`src/rtl/ocs_slot_scheduler.sv`:
```
// rtl/ocs_slot_scheduler.sv - round-robin time-slot scheduler for the 8x8 optical circuit switch
// Optional feature macro: OCS_EPOCH_CNT_EN adds the o_epoch_cnt completed-round counter.
module ocs_slot_scheduler #(
  parameter int P_SLOT_NUM  = 4,
  parameter int P_GUARD_CYC = 8,
  parameter int P_LEN_W     = 16
) (
  input  logic               i_clk,
  input  logic               i_rst_n,
  input  logic               i_cfg_wr,
  input  logic [1:0]         i_cfg_addr,
  input  logic [19:0]        i_cfg_grant,
  input  logic [1:0]         i_slot_last,
  input  logic [P_LEN_W-1:0] i_slot_len,
  input  logic               i_start,
  input  logic               i_stop,
  output logic [19:0]        o_grant,
  output logic               o_data_valid,
  output logic [1:0]         o_slot_idx,
  output logic               o_busy
`ifdef OCS_EPOCH_CNT_EN
  ,
  output logic [15:0]        o_epoch_cnt
`endif
);

  typedef enum logic [1:0] {
    S_IDLE,
    S_LOAD,
    S_GUARD,
    S_ACTIVE
  } state_t;

  localparam logic [7:0]         GUARD_INIT = 8'(P_GUARD_CYC - 1);
  localparam logic [P_LEN_W-1:0] LEN_ONE    = {{(P_LEN_W-1){1'b0}}, 1'b1};

  state_t             state;
  state_t             state_nxt;
  logic               start_q;
  logic               stop_pend;
  logic [1:0]         idx;
  logic [1:0]         last_q;
  logic [7:0]         guard_cnt;
  logic [P_LEN_W-1:0] len_cnt;
  logic [19:0]        tbl [P_SLOT_NUM];
  logic               slot_done;
  logic               wrap;

  // The last entry of the sampled range wraps the index back to 0.
  assign wrap = (idx == last_q);

  // Grant table: host writes land at the edge; a LOAD at the same edge sees the old word.
  always_ff @(posedge i_clk or negedge i_rst_n) begin
    if (!i_rst_n) begin
      for (int i = 0; i < P_SLOT_NUM; i++) begin
        tbl[i] <= '0;
      end
    end else if (i_cfg_wr) begin
      tbl[i_cfg_addr] <= i_cfg_grant;
    end
  end

  // State register.
  always_ff @(posedge i_clk or negedge i_rst_n) begin
    if (!i_rst_n) begin
      state <= S_IDLE;
    end else begin
      state <= state_nxt;
    end
  end

  // Next-state logic: a slot always runs to the end of its active window before stopping.
  always_comb begin
    state_nxt = state;
    slot_done = 1'b0;
    case (state)
      S_IDLE: begin
        if (start_q) begin
          state_nxt = S_LOAD;
        end
      end
      S_LOAD: begin
        state_nxt = S_GUARD;
      end
      S_GUARD: begin
        if (guard_cnt == 8'd0) begin
          state_nxt = S_ACTIVE;
        end
      end
      S_ACTIVE: begin
        if (len_cnt == '0) begin
          slot_done = 1'b1;
          state_nxt = stop_pend ? S_IDLE : S_LOAD;
        end
      end
      default: begin
        state_nxt = S_IDLE;
      end
    endcase
  end

  // Datapath: counters, slot index, stop request and registered outputs.
  always_ff @(posedge i_clk or negedge i_rst_n) begin
    if (!i_rst_n) begin
      start_q      <= 1'b0;
      stop_pend    <= 1'b0;
      idx          <= 2'd0;
      last_q       <= 2'd0;
      guard_cnt    <= 8'd0;
      len_cnt      <= '0;
      o_grant      <= 20'h0;
      o_data_valid <= 1'b0;
      o_slot_idx   <= 2'd0;
      o_busy       <= 1'b0;
`ifdef OCS_EPOCH_CNT_EN
      o_epoch_cnt  <= 16'h0;
`endif
    end else begin
      // Start is only honoured from IDLE; a start/stop pair in IDLE drops the stop.
      start_q <= i_start && (state == S_IDLE) && !start_q;
      if (i_stop && (state != S_IDLE)) begin
        stop_pend <= 1'b1;
      end

      case (state)
        S_IDLE: begin
          if (start_q) begin
            idx       <= 2'd0;
            stop_pend <= 1'b0;
`ifdef OCS_EPOCH_CNT_EN
            o_epoch_cnt <= 16'h0;
`endif
          end
        end
        S_LOAD: begin
          o_grant    <= tbl[idx];
          o_slot_idx <= idx;
          last_q     <= i_slot_last;
          guard_cnt  <= GUARD_INIT;
          len_cnt    <= (i_slot_len == '0) ? '0 : i_slot_len - LEN_ONE;
        end
        S_GUARD: begin
          if (guard_cnt != 8'd0) begin
            guard_cnt <= guard_cnt - 8'd1;
          end
        end
        S_ACTIVE: begin
          if (!slot_done) begin
            len_cnt <= len_cnt - LEN_ONE;
          end else begin
`ifdef OCS_EPOCH_CNT_EN
            if (wrap) begin
              o_epoch_cnt <= o_epoch_cnt + 16'd1;
            end
`endif
            if (!stop_pend) begin
              idx <= wrap ? 2'd0 : idx + 2'd1;
            end
          end
        end
        default: begin
        end
      endcase

      // Fabric returns to all-bar as soon as the run ends.
      if ((state_nxt == S_IDLE) && (state != S_IDLE)) begin
        o_grant <= 20'h0;
      end
      o_data_valid <= (state_nxt == S_ACTIVE);
      o_busy       <= (state_nxt != S_IDLE);
    end
  end

endmodule

```
`config.mk`:
```
export PLATFORM = asap7
export DESIGN_NAME = ocs_slot_scheduler
export DESIGN_NICKNAME = d
export VERILOG_FILES = /design/src/rtl/ocs_slot_scheduler.sv
export SDC_FILE = /design/constraint.sdc
export NUM_CORES = 1
export LEC_CHECK = 0
export ABC_AREA = 1
export BUFFER_PORTS_ARGS = -buffer_cell BUFx2_ASAP7_75t_R
export CELL_PAD_IN_SITES_DETAIL_PLACEMENT = 2
export CELL_PAD_IN_SITES_GLOBAL_PLACEMENT = 2
export CORE_UTILIZATION = 46
export CORNER = WC
export CTS_BUF_LIST = BUFx4_ASAP7_75t_R BUFx8_ASAP7_75t_R
export DETAILED_ROUTE_END_ITERATION = 12
export GPL_TIMING_DRIVEN = 1
export PLACE_DENSITY = 0.95
export SKIP_CTS_REPAIR_TIMING = 1
export SKIP_LAST_GASP = 1
export SYNTH_ARGS = -nofsm -noshare
export SYNTH_HDL_FRONTEND = slang
export SYNTH_SLANG_ARGS = --single-unit
export TNS_END_PERCENT = 30
```
`constraint.sdc`:
```
# times in ps, capacitances in fF
create_clock -name i_clk -period 1160 [get_ports i_clk]
set_clock_uncertainty 10 [all_clocks]
set_input_delay 116 -clock i_clk [delete_from_list [all_inputs] [get_ports i_clk]]
set_output_delay 116 -clock i_clk [all_outputs]
set_load 2 [all_outputs]
```
==> flow_summary.ini, run 1 <==
[status]
status = finished clean

[place]
dp_hpwl_mm = 1.62
gp_congestion = 0.554
port_buffers = 68

[synth]
yosysTopAreaCell = DFFASRHQNx1
synthTopCellsByCount = 172 x AO21x1, 136 x DFFASRHQNx1, 88 x NOR2x1
synthArstFlopShare = 1.00
syn_area_um2 = 108
syn_area_per_cell_um2 = 0.144
synthFlopType = DFFASRHQNx1
synth.area.top_cells = DFFASRHQNx1 48%, AO21x1 14%, NOR2x1 7.1%
ys_ff_latch = 136
synth_seq_area_share = 0.476
synth_cells = 753
synth_cell_types = 30
synthMostInstantiatedCell = AO21x1
synth_top_area_frac = 0.476
ys_warn_count = 1

[power_and_ir_drop]
p_int_w = 0.000250
vdd_drop_max_v = 0.00148
power.density_nw_per_um2 = 3280
clock_power_share = 0.223
power_switching_w = 0.000156
combPwrFrac = 0.380
p_leak_nw = 1080
power_frac_seq = 0.397
p_sw_frac = 0.382

[clocking]
numClockSinks = 136
cts_tree = done
clockBufferDepth = 2
htreeDepth = 4
clk_pin_slew_ps = 28
clock_latency_ps = 118
cts_buffers = 17
root_buffer = BUFx4

[sta]
setup_viol = 0
tns_ps = 0
rsz0062_at_grt = false
slew_headroom = 0.146
post-route-min-period_ps = 661
tightest_slew_ps = 273
slew_violations = 0
hold_violations = 0
fmax_mhz = 1510
min_period_over_period = 0.570

[die]
dieArea_um2 = 301
die_y_um = 17.4
core-area_um2 = 231
die_x_um = 17.4
ioPinCount = 69
row_count = 56
initial_core_util = 0.469

[global_routing]
grt_max_degree = 72
grt_pass1_vias = 7567
overflow = 0
grt_pass1_wl_mm = 4.15
gr-usage-all-layers = 0.108

[critical_path]
path_class = flop to flop
slowest_delay_ps = 162
cpLargestDelayFamily = buffers and inverters
critical_path_required_ps = 1223
reg2reg_slack_ps = 499
endpoint_kind = flop
slowest_stage = INVx2
arrival_ps = 724
critPathBufInv = 2
crit_top_cell = AO21x1
rr_startpoint = idx[0]
cp_cell_sequence = BUFx2, INVx2, AO21x1, AO21x1, AND3x1, AO21x1, AOI21x1
path_max_fanout = 44
startpoint_type = flop
reg2reg_to = o_grant[6]
reg2reg_depth = 7

[finish]
utilization = 0.537
drive_gt1_frac = 0.222
area_growth_pct = 14.6
seq_area_um2 = 51.6
final_nets = 987
multi_input_area_um2 = 50.7
fillCellCount = 1539
n_antenna_cell = 0

[route]
m3_length_mm = 1.42
wl_per_cell_um = 2.46
first_pass_iters = 3
wl_m4_um = 168
num_vias = 7609
drt_iter0_markers = 171
viasPerCell = 7.14
remaining_drc_errors = 0
final_antenna_net_count = 0
routed_wl_mm = 2.62
m2_length_um = 978

[worst_hold_path]
hold_path.class = input port to async pin

[job]
maxCapViolations = 0
[per-layer routing]
metal  GRT usage  vias up  part of all wire
M5        0.0209        0             0.019
M2         0.241     4403              0.37
M3         0.241      408              0.54
M6             0        0                 0
M1             -     2739                 -
M7             0        -                 0
M4        0.0206       59             0.064
[stage by stage]
step                total power (W)  hold slack [ps]  cells  worst slack [ps]  area, um2
finish                     0.000407             13.0   1066               499        124
global route               0.000422             5.50   1066               477        124
CTS                        0.000408             10.3   1066               524        124
detailed placement         0.000315             72.8   1035               542        120
global placement           0.000311             73.3   1035               547        120
floorplan                  0.000289             70.0    888               717        114
[worst reg2reg max path: cells and delay by family (launching register included)]
family | cells | stage delay, ps
buffers and inverters | 2 | 308
and+or+nand+nor | 1 | 28
AOI/OAI and AO/OA | 4 | 186
DFF | 1 | 87
[power groups by stage]
| stage | combinational [W] | sequential (W) | clock [W] |
|---|---|---|---|
| after floorplan | 0.000132 | 0.000157 | 0 |
| after global placement | 0.000149 | 0.000162 | 0 |
| after detailed placement | 0.000153 | 0.000162 | 0 |
| after CTS | 0.000155 | 0.000161 | 0.0000912 |
| after global routing | 0.000163 | 0.000163 | 0.0000949 |
| final | 0.000155 | 0.000161 | 0.0000909 |
[layout make-up]
class                   count  share of cell area
flip-flops and latches    136               0.415
multi-input cells         516               0.408
repair buffers             81              0.0484
tie cells                 136              0.0479
well taps                 112              0.0263
clock buffers              18              0.0248
inverters                  54              0.0195
clock inverters            13             0.00974
[state kept, by name, summed over array words and instances, names as in the netlist]
name and count:
idx 2, o_busy 1, o_data_valid 1, len_cnt 16
start_q 1, o_grant 20, last_q 2, guard_cnt 8
tbl 80, state 2, stop_pend 1, o_slot_idx 2
[cell usage in the layout (no fill, tap or decap), types with 4 or more instances in the layout]
cell type / count
AND2x2: 23
XNOR2x2: 7
AOI21x1: 48
INVx5: 4
BUFx2: 78
OAI21x1: 22
BUFx8: 17
OR3x1: 6
NOR2x1: 88
AND4x1: 4
AND3x1: 20
DFFASRHQNx1: 136
NAND2x1: 53
INVx1: 50
OA21x2: 40
NAND2x2: 4
INVx2: 5
TIEHIx1: 136
AO21x1: 172
XOR2x2: 14
[worst max-delay path by stage]
| stage | from | cells past startpoint | endpoint | slack [ps] |
|---|---|---|---|---|
| 4_1_cts | idx[0] | 7 | o_grant[7] | 524 |
| 3_3_place_gp | state[1] | 8 | guard_cnt[1] | 547 |
| 5_1_grt | idx[0] | 7 | o_grant[6] | 477 |
| 2_1_floorplan | guard_cnt[1] | 8 | guard_cnt[1] | 717 |
| 3_5_place_dp | state[1] | 8 | guard_cnt[1] | 542 |
| 6_report | idx[0] | 7 | o_grant[6] | 499 |
[kinds of logic (layout without fill, tap and decap cells)]
| logic type | Yosys count | after routing | share of synthesized area |
|---|---|---|---|
| XOR/XNOR | 21 | 21 | 0.0311 |
| other | 1 | 136 | 0.000403 |
| AND/OR/NAND/NOR | 209 | 209 | 0.179 |
| buffers and inverters | 100 | 166 | 0.0563 |
| flip-flops | 136 | 136 | 0.476 |
| AO/OA/AOI/OAI | 286 | 286 | 0.257 |
(Power assumes the default switching activity.)
==> run 2, diff against run 1 <==
ABC_AREA = 0   (was 1)
CORE_UTILIZATION = 38   (was 46)
PLACE_DENSITY = 0.91   (was 0.95)
clock period = 532 ps   (was 1160 ps; I/O delays follow)
==> flow_summary.ini, run 2 <==
[status]
status = finished clean

[power_and_ir_drop]
combPwrFrac = 0.359
vdd_drop_max_v = 0.00216
power.density_nw_per_um2 = 6630
clock_power_share = 0.235
p_total_w = 0.000844
p_sw_frac = 0.334
power_frac_seq = 0.407
p_int_w = 0.000561
power_switching_w = 0.000282
p_leak_nw = 1130

[route]
wl_per_cell_um = 2.21
first_pass_iters = 4
drt_iter0_markers = 213
routed_wl_mm = 2.52
num_vias = 7850
remaining_drc_errors = 0
viasPerCell = 6.87
final_antenna_net_count = 0

[finish]
final_nets = 1050
fillCellCount = 1783
area_growth_pct = 18.0
n_antenna_cell = 0
top_register = tbl
finalNonFillerCells = 1142
largest_reg_flops = 80
layout_common_cells = 140 x BUFx2, 136 x DFFASRHQNx1, 136 x TIEHIx1, 97 x AO21x1, 90 x INVx1
final_area_um2 = 127
drive_gt1_frac = 0.289
layout_commonest_cell = BUFx2
reg.largest.list = tbl (80), o_grant (20), len_cnt (16)

[die]
die_y_um = 18.9
die_x_um = 18.9
ioPinCount = 69
row_count = 62
dieArea_um2 = 356
initial_core_util = 0.384
core-area_um2 = 281

[critical_path]
reg2reg_depth = 6
reg2reg_slack_ps = 34
cp-endpoint = len_cnt[13]
path_class = flop to flop
crit_start = len_cnt[2]
cp_cell_sequence = AND4x1, AND4x1, BUFx2, AOI21x1, AND4x1, OR3x1
startpoint_type = flop
reg2reg_to = len_cnt[13]
arrival_ps = 594
rr_startpoint = len_cnt[2]
slowest_delay_ps = 110
path_max_fanout = 13
endpoint_kind = flop
crit_top_cell = AND4x1
slowest_stage = DFFASRHQNx1
critical_path_required_ps = 628

[synth]
synthTopCellsByCount = 136 x DFFASRHQNx1, 97 x AO21x1, 90 x INVx1
syn_area_um2 = 108
synthArstFlopShare = 1.00
yosysTopAreaCell = DFFASRHQNx1
synthFlopType = DFFASRHQNx1
syn_area_per_cell_um2 = 0.139
synth_cell_types = 30
synth.area.top_cells = DFFASRHQNx1 48%, AO21x1 7.9%, NOR2x1 7.1%
synth_cells = 778
ys_warn_count = 1
synthMostInstantiatedCell = DFFASRHQNx1
synth_seq_area_share = 0.477
ys_ff_latch = 136
synth_top_area_frac = 0.477

[sta]
post-route-min-period_ps = 498
hold_violations = 0
slew_violations = 0
fmax_mhz = 2010
rsz0062_at_grt = false
tightest_slew_ps = 240
min_period_over_period = 0.937
setup_ws_ps = 33.7
slew_headroom = 0.251
setup_viol = 0
tns_ps = 0

[job]
maxCapViolations = 0

[clocking]
clk_pin_slew_ps = 25
htreeDepth = 4
root_buffer = BUFx4
clock_latency_ps = 116
clockBufferDepth = 2
numClockSinks = 136
cts_tree = done
cts_buffers = 17

[global_routing]
overflow = 0
gr-usage-all-layers = 0.0848
grt_pass1_vias = 7529
grt_pass1_wl_mm = 3.89
grt_max_degree = 66

[place]
dp_hpwl_mm = 1.68
placed_cell_area_um2 = 119
dp_cells = 1057
preCtsSetupSlack_ps = 49.3
port_buffers = 68
gp_congestion = 0.540

[worst_hold_path]
hold_path.class = input port to flop
holdPathStages = 4
==> run 2: cell count changes in the layout (fill, tap and decap cells not counted), sizes merged, moves of 7 or more <==
cell / previous run / this run
OR2: 2 / 9
OAI21: 22 / 10
OA21: 40 / 16
XOR2: 14 / 2
INV: 67 / 98
AO21: 172 / 97
BUF: 99 / 174
AO32: 0 / 12
OR3: 6 / 36
AOI21: 48 / 8
OA211: 0 / 64
AND2: 23 / 7
==> run 2: routing by layer <==
layer  up-vias  part of all wire  wire length [um]  track usage
M2        4513              0.36               911        0.175
M5           0             0.029                73       0.0207
M4          76             0.063               159       0.0235
M1        2921                 -                 -            -
M6           0                 0                 0            0
M3         340              0.55              1380        0.191
M7           -                 0                 0            0
==> run 2: area by class of cell <==
cell class	count	area (um2)	area share
clock inverter	8	0.554	0.00435
inverter	90	3.94	0.0309
sequential	136	51.6	0.405
timing repair buffer	150	11.2	0.0879
tie	136	5.95	0.0467
tap	124	3.62	0.0284
multi-input combinational	474	46.7	0.367
clock buffer	24	3.83	0.0301
==> run 2: cell families (layout without fill, tap and decap cells) <==
kind of cell	after synthesis	count (layout)	share of synthesized area
and+or+nand+nor	243	243	0.202
AOI/OAI and AO/OA	217	217	0.210
buffers and inverters	167	272	0.0894
DFF	136	136	0.477
xor gates and xnor gates	14	14	0.0208
other	1	136	0.000405
==> run 2: metrics by stage <==
step / util / hold WS, ps
3_3_place_gp: 0.424 / 65.3
5_1_grt: 0.453 / -0.00631
6_report: 0.453 / 7.49
3_5_place_dp: 0.424 / 64.8
2_1_floorplan: - / 15.0
4_1_cts: 0.439 / -64.1
==> run 2: power groups by stage <==
stage,clock network (W),registers (W),logic [W]
final,0.000198,0.000343,0.000303
after global routing,0.000208,0.000347,0.000319
after CTS,0.000200,0.000344,0.000298
after detailed placement,0,0.000347,0.000295
after global placement,0,0.000344,0.000290
after floorplan,0,0.000339,0.000258
==> run 2: how the worst min path moves through the flow <==
| stage | endpoint | start | slack, ps |
|---|---|---|---|
| floorplan | guard_cnt[0] | i_rst_n | 15 |
| CTS | o_grant[13] | i_rst_n | -64 |
| detailed placement | o_grant[13] | i_rst_n | 65 |
| finish | start_q | i_start | 7 |
| global route | start_q | i_start | -0.006 |
| global placement | o_grant[13] | i_rst_n | 65 |
==> run 2: critical path, delay by kind of cell (launching register included) <==
family	cells	cell delay (ps)
simple gates	4	239
flops	1	110
compound gates	1	77
buf+inv	1	51
==> run 3, diff against run 2 <==
PLACE_DENSITY = default   (was 0.91)
PLACE_DENSITY_LB_ADDON = 0.3   (was default)
==> flow_summary.ini, run 3 (synthesized netlist as in run 2, its figures left out) <==
[status]
status = finished clean

[power_and_ir_drop]
p_sw_frac = 0.352
p_total_w = 0.000842
power_switching_w = 0.000296
combPwrFrac = 0.357
p_int_w = 0.000545
vdd_drop_max_v = 0.00195
power.density_nw_per_um2 = 6570
clock_power_share = 0.238
power_frac_seq = 0.405
p_leak_nw = 1130

[die]
core-area_um2 = 281
ioPinCount = 69
dieArea_um2 = 356
die_y_um = 18.9
row_count = 62
initial_core_util = 0.384
die_x_um = 18.9

[sta]
hold_violations = 0
min_period_over_period = 0.933
tightest_slew_ps = 215
rsz0062_at_grt = false
slew_headroom = 0.329
setup_viol = 0
tns_ps = 0
slew_violations = 0
post-route-min-period_ps = 496
setup_ws_ps = 35.7
fmax_mhz = 2010

[critical_path]
crit_start = len_cnt[2]
rr_startpoint = len_cnt[2]
path_class = flop to flop
critical_path_required_ps = 626
endpoint_kind = flop
arrival_ps = 591
reg2reg_slack_ps = 36
startpoint_type = flop
path_max_fanout = 13
reg2reg_to = len_cnt[13]
reg2reg_depth = 6

[finish]
layout_commonest_cell = BUFx2
layout_common_cells = 138 x BUFx2, 136 x DFFASRHQNx1, 136 x TIEHIx1, 97 x AO21x1, 90 x INVx1
drive_gt1_frac = 0.287
final_area_um2 = 128
n_antenna_cell = 0
largest_reg_flops = 80
top_register = tbl
reg.largest.list = tbl (80), o_grant (20), len_cnt (16)
final_nets = 1048
fillCellCount = 1867
area_growth_pct = 18.6

[global_routing]
overflow = 0
gr-usage-all-layers = 0.0819
grt_pass1_wl_mm = 3.78
grt_max_degree = 88
grt_pass1_vias = 7399

[clocking]
cts_tree = done
clock_latency_ps = 118
numClockSinks = 136
clk_pin_slew_ps = 27
htreeDepth = 4
root_buffer = BUFx4
cts_buffers = 17
clockBufferDepth = 2

[route]
routed_wl_mm = 2.42
final_antenna_net_count = 0
viasPerCell = 6.78
num_vias = 7718
first_pass_iters = 4
wl_per_cell_um = 2.12
drt_iter0_markers = 197
remaining_drc_errors = 0

[job]
maxCapViolations = 0

[place]
placed_cell_area_um2 = 119
dp_hpwl_mm = 1.53
preCtsSetupSlack_ps = 44.4
gp_congestion = 0.543
port_buffers = 68

[worst_hold_path]
holdPathStages = 4
hold_path.class = input port to flop
holdPathEnd = len_cnt[0]
holdCritStartpoint = i_slot_len[0]
run 3: changes by cell type in the layout (fill, tap and decap cells not counted), moves of 3 or more:
cell / change
CKINVDCx5p33: +4
BUFx5: -3
BUFx4: -4
INVx2: -4
INVx6: +5
run 3: worst max-delay path, stage by stage (launching register included):
cell and delay, ps:
DFFASRHQNx1 108, AND4x1 82, AND4x1 61, BUFx2 51, AOI21x1 76, AND4x1 52
OR3x1 44
run 3: how the worst max path moves through the flow:
stage,to
2_1_floorplan,len_cnt[2]
3_3_place_gp,len_cnt[13]
3_5_place_dp,len_cnt[13]
4_1_cts,len_cnt[13]
5_1_grt,len_cnt[13]
6_report,len_cnt[13]
run 3: metrics by stage:
stage / utilization / hold slack [ps] / cells
after floorplan: - / 15.0 / 913
after global placement: 0.423 / 79.0 / 1053
after detailed placement: 0.423 / 79.8 / 1053
after CTS: 0.441 / -47.5 / 1084
after global routing: 0.456 / 1.44 / 1139
final: 0.456 / 7.23 / 1139
run 3: routing by layer:
metal	global-route usage	wire [um]
M4	0.0203	129
M3	0.176	1260
M5	0.0178	51
M6	0	0
M7	0	0
M2	0.184	976
run 3: final cells by class:
cell class / count / area (um2) / area share
Clock inverter: 14 / 2.25 / 0.0175
Clock buffer: 17 / 2.90 / 0.0226
Tap cell: 124 / 3.62 / 0.0282
Tie cell: 136 / 5.95 / 0.0464
Sequential cell: 136 / 51.6 / 0.402
Multi-Input combinational cell: 474 / 46.7 / 0.365
Inverter: 90 / 3.94 / 0.0307
Timing Repair Buffer: 148 / 11.2 / 0.0872
run 3: power by group through the flow:
stage / logic (W) / registers [W] / clock network, W
2_1_floorplan: 0.000258 / 0.000339 / 0
3_3_place_gp: 0.000290 / 0.000345 / 0
3_5_place_dp: 0.000295 / 0.000346 / 0
4_1_cts: 0.000297 / 0.000341 / 0.000203
5_1_grt: 0.000318 / 0.000345 / 0.000210
6_report: 0.000301 / 0.000341 / 0.000200
